### src/rtl/conv1d_engine_if.sv
// SRAM port between the conv1d engine (master) and the single-port array (slave).
// rdata is valid the cycle after a read request.
interface conv1d_engine_if #(
    parameter int AW = 7,
    parameter int DW = 32
);
    logic          req;
    logic          we;
    logic [AW-1:0] addr;
    logic [DW-1:0] wdata;
    logic [DW-1:0] rdata;

    modport master (output req, we, addr, wdata, input rdata);
    modport slave  (input req, we, addr, wdata, output rdata);
endinterface

### src/rtl/conv1d_engine.sv
// Valid-mode 1-D cross-correlation y[i] = sum_j x[i+j]*k[j] over a shared SRAM.
// Kernel is cached in registers; each output is accumulated and written back.
module conv1d_engine #(
    parameter int KMAX = 8,
    parameter int AW   = 7,
    parameter int DW   = 32
) (
    input  logic                   clk_i,
    input  logic                   rst_i,
    input  logic                   start_i,
    input  logic [AW-1:0]          in_base_i,
    input  logic [AW-1:0]          in_len_i,
    input  logic [AW-1:0]          k_base_i,
    input  logic [3:0]             k_len_i,
    input  logic [AW-1:0]          out_base_i,
    conv1d_engine_if.master        mem,
    output logic                   ext_gnt_o,
    output logic                   busy_o,
    output logic                   done_o,
    output logic                   done_evt_o,
    output logic                   err_o
);
    localparam int KW = $clog2(KMAX);

    typedef enum logic [1:0] {IDLE, LOAD_K, MAC, WRITE} state_e;

    state_e                  state_q, state_d;
    logic [3:0]              cnt_q, cnt_d;
    logic [AW-1:0]           idx_q, idx_d;
    logic [AW-1:0]           in_base_q, in_base_d, in_len_q, in_len_d;
    logic [AW-1:0]           k_base_q, k_base_d, out_base_q, out_base_d;
    logic [3:0]              k_len_q, k_len_d;
    logic [KMAX-1:0][DW-1:0] kreg_q, kreg_d;
    logic [DW-1:0]           acc_q, acc_d;
    logic                    cap_vld_q, cap_vld_d, cap_mac_q, cap_mac_d;
    logic [KW-1:0]           cap_tap_q, cap_tap_d;
    logic                    req_q, req_d, we_q, we_d;
    logic [AW-1:0]           addr_q, addr_d;
    logic [DW-1:0]           wdata_q, wdata_d;
    logic                    busy_q, busy_d, gnt_q, gnt_d;
    logic                    done_q, done_d, evt_q, evt_d, err_q, err_d;
    logic                    cfg_bad;

    assign cfg_bad = (k_len_i == 4'd0) || (k_len_i > 4'(KMAX)) ||
                     (in_len_i == '0) || (AW'(k_len_i) > in_len_i);

    always_comb begin
        state_d    = state_q;
        cnt_d      = cnt_q;
        idx_d      = idx_q;
        in_base_d  = in_base_q;
        in_len_d   = in_len_q;
        k_base_d   = k_base_q;
        k_len_d    = k_len_q;
        out_base_d = out_base_q;
        kreg_d     = kreg_q;
        acc_d      = acc_q;
        done_d     = done_q;
        err_d      = err_q;
        evt_d      = 1'b0;
        // Remember which tap the read issued this cycle belongs to; data lands next cycle.
        cap_vld_d  = req_q && !we_q;
        cap_mac_d  = (state_q == MAC);
        cap_tap_d  = cnt_q[KW-1:0];

        if (cap_vld_q) begin
            if (cap_mac_q) acc_d = acc_q + mem.rdata * kreg_q[cap_tap_q];
            else           kreg_d[cap_tap_q] = mem.rdata;
        end

        case (state_q)
            IDLE: if (start_i) begin
                in_base_d  = in_base_i;
                in_len_d   = in_len_i;
                k_base_d   = k_base_i;
                k_len_d    = k_len_i;
                out_base_d = out_base_i;
                cnt_d      = '0;
                idx_d      = '0;
                done_d     = 1'b0;
                err_d      = 1'b0;
                if (cfg_bad) begin
                    err_d  = 1'b1;
                    done_d = 1'b1;
                    evt_d  = 1'b1;
                end else begin
                    state_d = LOAD_K;
                end
            end
            LOAD_K: begin
                if (cnt_q == k_len_q) begin
                    state_d = MAC;
                    cnt_d   = '0;
                end else cnt_d = cnt_q + 4'd1;
            end
            MAC: begin
                if (cnt_q == 4'd0) acc_d = '0;
                if (cnt_q == k_len_q) begin
                    state_d = WRITE;
                    cnt_d   = '0;
                end else cnt_d = cnt_q + 4'd1;
            end
            WRITE: begin
                if (idx_q == in_len_q - AW'(k_len_q)) begin
                    state_d = IDLE;
                    done_d  = 1'b1;
                    evt_d   = 1'b1;
                end else begin
                    state_d = MAC;
                    idx_d   = idx_q + AW'(1);
                    cnt_d   = '0;
                end
            end
            default: state_d = IDLE;
        endcase

        // Bus outputs are registered: derive them from the state entered next.
        req_d   = 1'b0;
        we_d    = 1'b0;
        addr_d  = '0;
        wdata_d = '0;
        case (state_d)
            LOAD_K: if (cnt_d < k_len_d) begin
                req_d  = 1'b1;
                addr_d = k_base_d + AW'(cnt_d);
            end
            MAC: if (cnt_d < k_len_d) begin
                req_d  = 1'b1;
                addr_d = in_base_d + idx_d + AW'(cnt_d);
            end
            WRITE: begin
                req_d   = 1'b1;
                we_d    = 1'b1;
                addr_d  = out_base_d + idx_d;
                wdata_d = acc_d;
            end
            default: ;
        endcase
        busy_d = (state_d != IDLE);
        gnt_d  = !busy_d;
    end

    always_ff @(posedge clk_i) begin
        if (rst_i) begin
            state_q    <= IDLE;
            cnt_q      <= '0;
            idx_q      <= '0;
            in_base_q  <= '0;
            in_len_q   <= '0;
            k_base_q   <= '0;
            k_len_q    <= '0;
            out_base_q <= '0;
            kreg_q     <= '0;
            acc_q      <= '0;
            cap_vld_q  <= 1'b0;
            cap_mac_q  <= 1'b0;
            cap_tap_q  <= '0;
            req_q      <= 1'b0;
            we_q       <= 1'b0;
            addr_q     <= '0;
            wdata_q    <= '0;
            busy_q     <= 1'b0;
            gnt_q      <= 1'b1;
            done_q     <= 1'b0;
            evt_q      <= 1'b0;
            err_q      <= 1'b0;
        end else begin
            state_q    <= state_d;
            cnt_q      <= cnt_d;
            idx_q      <= idx_d;
            in_base_q  <= in_base_d;
            in_len_q   <= in_len_d;
            k_base_q   <= k_base_d;
            k_len_q    <= k_len_d;
            out_base_q <= out_base_d;
            kreg_q     <= kreg_d;
            acc_q      <= acc_d;
            cap_vld_q  <= cap_vld_d;
            cap_mac_q  <= cap_mac_d;
            cap_tap_q  <= cap_tap_d;
            req_q      <= req_d;
            we_q       <= we_d;
            addr_q     <= addr_d;
            wdata_q    <= wdata_d;
            busy_q     <= busy_d;
            gnt_q      <= gnt_d;
            done_q     <= done_d;
            evt_q      <= evt_d;
            err_q      <= err_d;
        end
    end

    assign mem.req     = req_q;
    assign mem.we      = we_q;
    assign mem.addr    = addr_q;
    assign mem.wdata   = wdata_q;
    assign ext_gnt_o   = gnt_q;
    assign busy_o      = busy_q;
    assign done_o      = done_q;
    assign done_evt_o  = evt_q;
    assign err_o       = err_q;
endmodule

### src/flat_wrapper.sv
// flat-port wrapper written by rule: the top's interface ports become plain ports
module conv1d_engine_flat 
#(
    parameter int KMAX = 8,
    parameter int AW   = 7,
    parameter int DW   = 32
)
  (clk_i, rst_i, start_i, in_base_i, in_len_i, k_base_i, k_len_i, out_base_i, ext_gnt_o, busy_o, done_o, done_evt_o, err_o, mem_req, mem_we, mem_addr, mem_wdata, mem_rdata);
  conv1d_engine_if #(.AW(AW), .DW(DW)) mem_i ();
  input  logic clk_i;
  input  logic rst_i;
  input  logic start_i;
  input  logic [AW-1:0] in_base_i;
  input  logic [AW-1:0] in_len_i;
  input  logic [AW-1:0] k_base_i;
  input  logic [3:0] k_len_i;
  input  logic [AW-1:0] out_base_i;
  output logic ext_gnt_o;
  output logic busy_o;
  output logic done_o;
  output logic done_evt_o;
  output logic err_o;
  output wire logic [$bits(mem_i.req)-1:0] mem_req;
  output wire logic [$bits(mem_i.we)-1:0] mem_we;
  output wire logic [$bits(mem_i.addr)-1:0] mem_addr;
  output wire logic [$bits(mem_i.wdata)-1:0] mem_wdata;
  input wire logic [$bits(mem_i.rdata)-1:0] mem_rdata;
  assign mem_req = mem_i.req;
  assign mem_we = mem_i.we;
  assign mem_addr = mem_i.addr;
  assign mem_wdata = mem_i.wdata;
  assign mem_i.rdata = mem_rdata;
  conv1d_engine #(.KMAX(KMAX), .AW(AW), .DW(DW)) u_core (.clk_i(clk_i), .rst_i(rst_i), .start_i(start_i), .in_base_i(in_base_i), .in_len_i(in_len_i), .k_base_i(k_base_i), .k_len_i(k_len_i), .out_base_i(out_base_i), .mem(mem_i), .ext_gnt_o(ext_gnt_o), .busy_o(busy_o), .done_o(done_o), .done_evt_o(done_evt_o), .err_o(err_o));
endmodule
### config.mk
export PLATFORM = ihp-sg13g2
export DESIGN_NAME = conv1d_engine_flat
export DESIGN_NICKNAME = d
export VERILOG_FILES = /design/src/rtl/conv1d_engine_if.sv /design/src/rtl/conv1d_engine.sv /design/src/flat_wrapper.sv
export SDC_FILE = /design/constraint.sdc
export NUM_CORES = 2
export LEC_CHECK = 0
export BUFFER_PORTS_ARGS = -buffer_cell sg13g2_buf_2
export CAP_MARGIN = 20
export CORE_UTILIZATION = 30
export CTS_BUF_LIST = sg13g2_buf_16
export DETAILED_ROUTE_END_ITERATION = 10
export RECOVER_POWER = 25
export SLEW_MARGIN = 20
export SYNTH_ARGS = -nofsm -noshare
export SYNTH_HDL_FRONTEND = slang
export SYNTH_SLANG_ARGS = --single-unit
### constraint.sdc
create_clock -name clk_i -period 5.7 [get_ports clk_i]
set_clock_uncertainty 0.1 [all_clocks]
set_input_delay 1.14 -clock clk_i [delete_from_list [all_inputs] [get_ports clk_i]]
set_output_delay 1.14 -clock clk_i [all_outputs]
set_load 0.01 [all_outputs]
==> results.md <==
- Status: completed
- Leakage power: 11500 nW
- CTS H-tree depth: 3
- I/O Buffers: 112
- Slowest CP cell: o21ai_1
- Initial antenna violation count: 0
- Placeable Area: 267000 um2
- Num CTS Buffers: 58
- Die ar.: 307000 um2
- CP endpoint kind: flip-flop
- Initial core utilization: 0.303
- Most frequent cell on the critical path: xnor2_1
- Vias in the first global route: 41900
- Die Width: 554 um
- Drt drc: 0
- Final Cycle Share: 0.967
- Routed Antenna Nets: 0
- Crit path DAT: 5.61 ns
- Routed len/inst: 28.4 um
- Max-fanout violation count: 0
- Initial DRC count: 2968
- Largest net degree at the start of global routing: 9
- CP Launch Type: primary input
- Area grow syn2layout: 7.75%
- Vias after detailed routing: 45000
- HPWL Detailed: 162000 um
- Ant diodes: 0
- Synth unique cells: 41
- Overall power: 8.17 mW
- Final min period: 5.51 ns
- All-Layer GR Usage: 0.0814
- Hold-fix buffers, CTS: 0
- CTS tree: built
- Pre-CTS setup slack: -0.287 ns
- Most common cell in the synthesized netlist: nand2_1
- Top FF cell, synth: dfrbpq_1
- # clock sinks: 384
- Kind of critical path: primary input to flip-flop
- Cell taking the most area after synthesis: dfrbpq_1
- Detailed Route WL: 201000 um
- Clk slew on worst S/H paths: 0.03 ns
- Post-synth top area share: 0.233
- Die H: 554 um
- Worst-Skew Late Latency: 0.31 ns
- Synth Register Bits: 384
- Final Max Slew Viols: 0
- Final core occ: 0.327
- Synth area leaders: dfrbpq_1 23%, xnor2_1 12%, nand2_1 11%
- Warnings, synthesis: 1
- Routability congestion estimate from global placement: 0.523
- Vias per cell: 6.37
- Tap Cells: 0
- First-pass GRT wire length: 298000 um
- Cell area after synthesis: 80900 um2
- Core Rows: 136
- Commonest cells in the netlist: 1234 x nand2_1, 677 x a21oi_1, 673 x xnor2_1
- Max IR drop VDD: 0.0106 V
- Maximum fanout along the worst path: 5
- Worst slew margin: 0.716
- # nets final: 7116
- Critical path's largest stage delay: 0.24 ns
- Synthesized area per cell: 12.5 um2
- CP required: 5.80 ns
- Seq/Total Area, Yosys: 0.233
- Layout fillers: 17900
- Final worst slack: 0.189 ns
- Clock Tree Root: buf_16
- Clk buf depth: 3
- Worst-margin pin slew: 0.712 ns
- # setup viols final: 0
- Pre-antenna DRT Iters: 5
- Layout cell share with drive strength beyond 1: 0.0575
- Max Fclk: 0.181 GHz
- Worst Hold Class: flip-flop to flip-flop
- Pwr dens: 93.8 nW/um2
- Final hold violation count: 0
- Synth Instances: 6455
- I/O pin count: 113
- Max-Cap Viols: 0
- Total congestion overflow: 0
metrics by stage:
step	hold slack (ns)	TNS [ns]	instance area (um2)	std cells
global placement	0.166	-1.64	82300	6808
CTS	0.165	0	85500	6896
finish	0.168	0	87100	7056
global route	0.175	-0.616	87100	7056
detailed placement	0.167	-2.67	82300	6808
floorplan	0.159	0	83600	6838
power by group:
| group | total, mW | internal (mW) | switching [mW] |
|---|---|---|---|
| combinational | 1.89 | 0.770 | 1.12 |
| sequential | 3.72 | 3.71 | 0.0172 |
| clock | 2.56 | 1.66 | 0.891 |
| total | 8.17 | 6.13 | 2.02 |
metal layers:
metal,wire [um],vias to the layer above,track usage
Metal3,88200,1790,0.132
Metal4,13000,30,0.00351
Metal2,99100,20700,0.196
Metal1,-,22500,-
Metal5,247,-,0
cell usage in the layout (no fill, tap or decap), drive strengths merged, types with 166 or more instances in the layout:
master / netlist / final
nor2: 381 / 381
dfrbpq: 384 / 384
xor2: 289 / 289
xnor2: 673 / 673
nand2: 1238 / 1238
and2: 242 / 242
tiehi: 1 / 384
o21ai: 418 / 418
a21o: 166 / 166
a21oi: 697 / 697
buf: 769 / 985
cell type report:
cell class,count,area (um2),area share
Sequential cell,384,18800,0.216
Timing Repair Buffer,920,7600,0.0872
Clock inverter,2,21.8,0.000250
Multi-Input combinational cell,5200,54400,0.624
Clock buffer,65,2950,0.0338
Tie cell,384,2790,0.0320
Inverter,101,568,0.00652
flip-flops by register name, summed over array words and instances (netlist names), 2 cells and up:
signal / count
u_core.acc_q: 32
u_core.k_base_q: 7
u_core.kreg_q: 256
u_core.cnt_q: 4
u_core.in_base_q: 7
u_core.state_q: 2
u_core.idx_q: 7
u_core.out_base_q: 7
u_core.k_len_q: 4
u_core.cap_tap_q: 3
u_core.mem.wdata: 32
u_core.mem.addr: 7
u_core.in_len_q: 7
worst paths after layout:
check        cells past startpoint                   end           startpoint  slack (ns)
max                             31  u_core.mem.wdata[31]         mem_rdata[9]        0.19
max reg2reg                     35  u_core.mem.wdata[31]  u_core.cap_tap_q[0]        0.31
min reg2reg                      2      u_core.cap_vld_q       u_core.mem.req        0.17
min                              2      u_core.cap_vld_q       u_core.mem.req        0.17
repair_timing:
item	CTS	global route
setup endpoints to repair	7	20
setup buffers	21	161
pin swaps	13	165
gates resized for setup	10	118
critical path, delay by kind of cell:
kind / cells / cell delay, ns
simple gates: 4 / 0.63
xor+xnor: 9 / 1.32
buf+inv: 6 / 0.83
compound gates: 12 / 1.68
kinds of logic after synthesis:
group,after synthesis,share of synthesized area
xor gates and xnor gates,962,0.173
AOI/OAI and AO/OA,1455,0.179
buffers and inverters,870,0.0980
and+or+nand+nor,2606,0.267
other,1,0.0000898
DFF,384,0.233
muxes,177,0.0507
No activity file was read; power rests on OpenSTA's default activity.
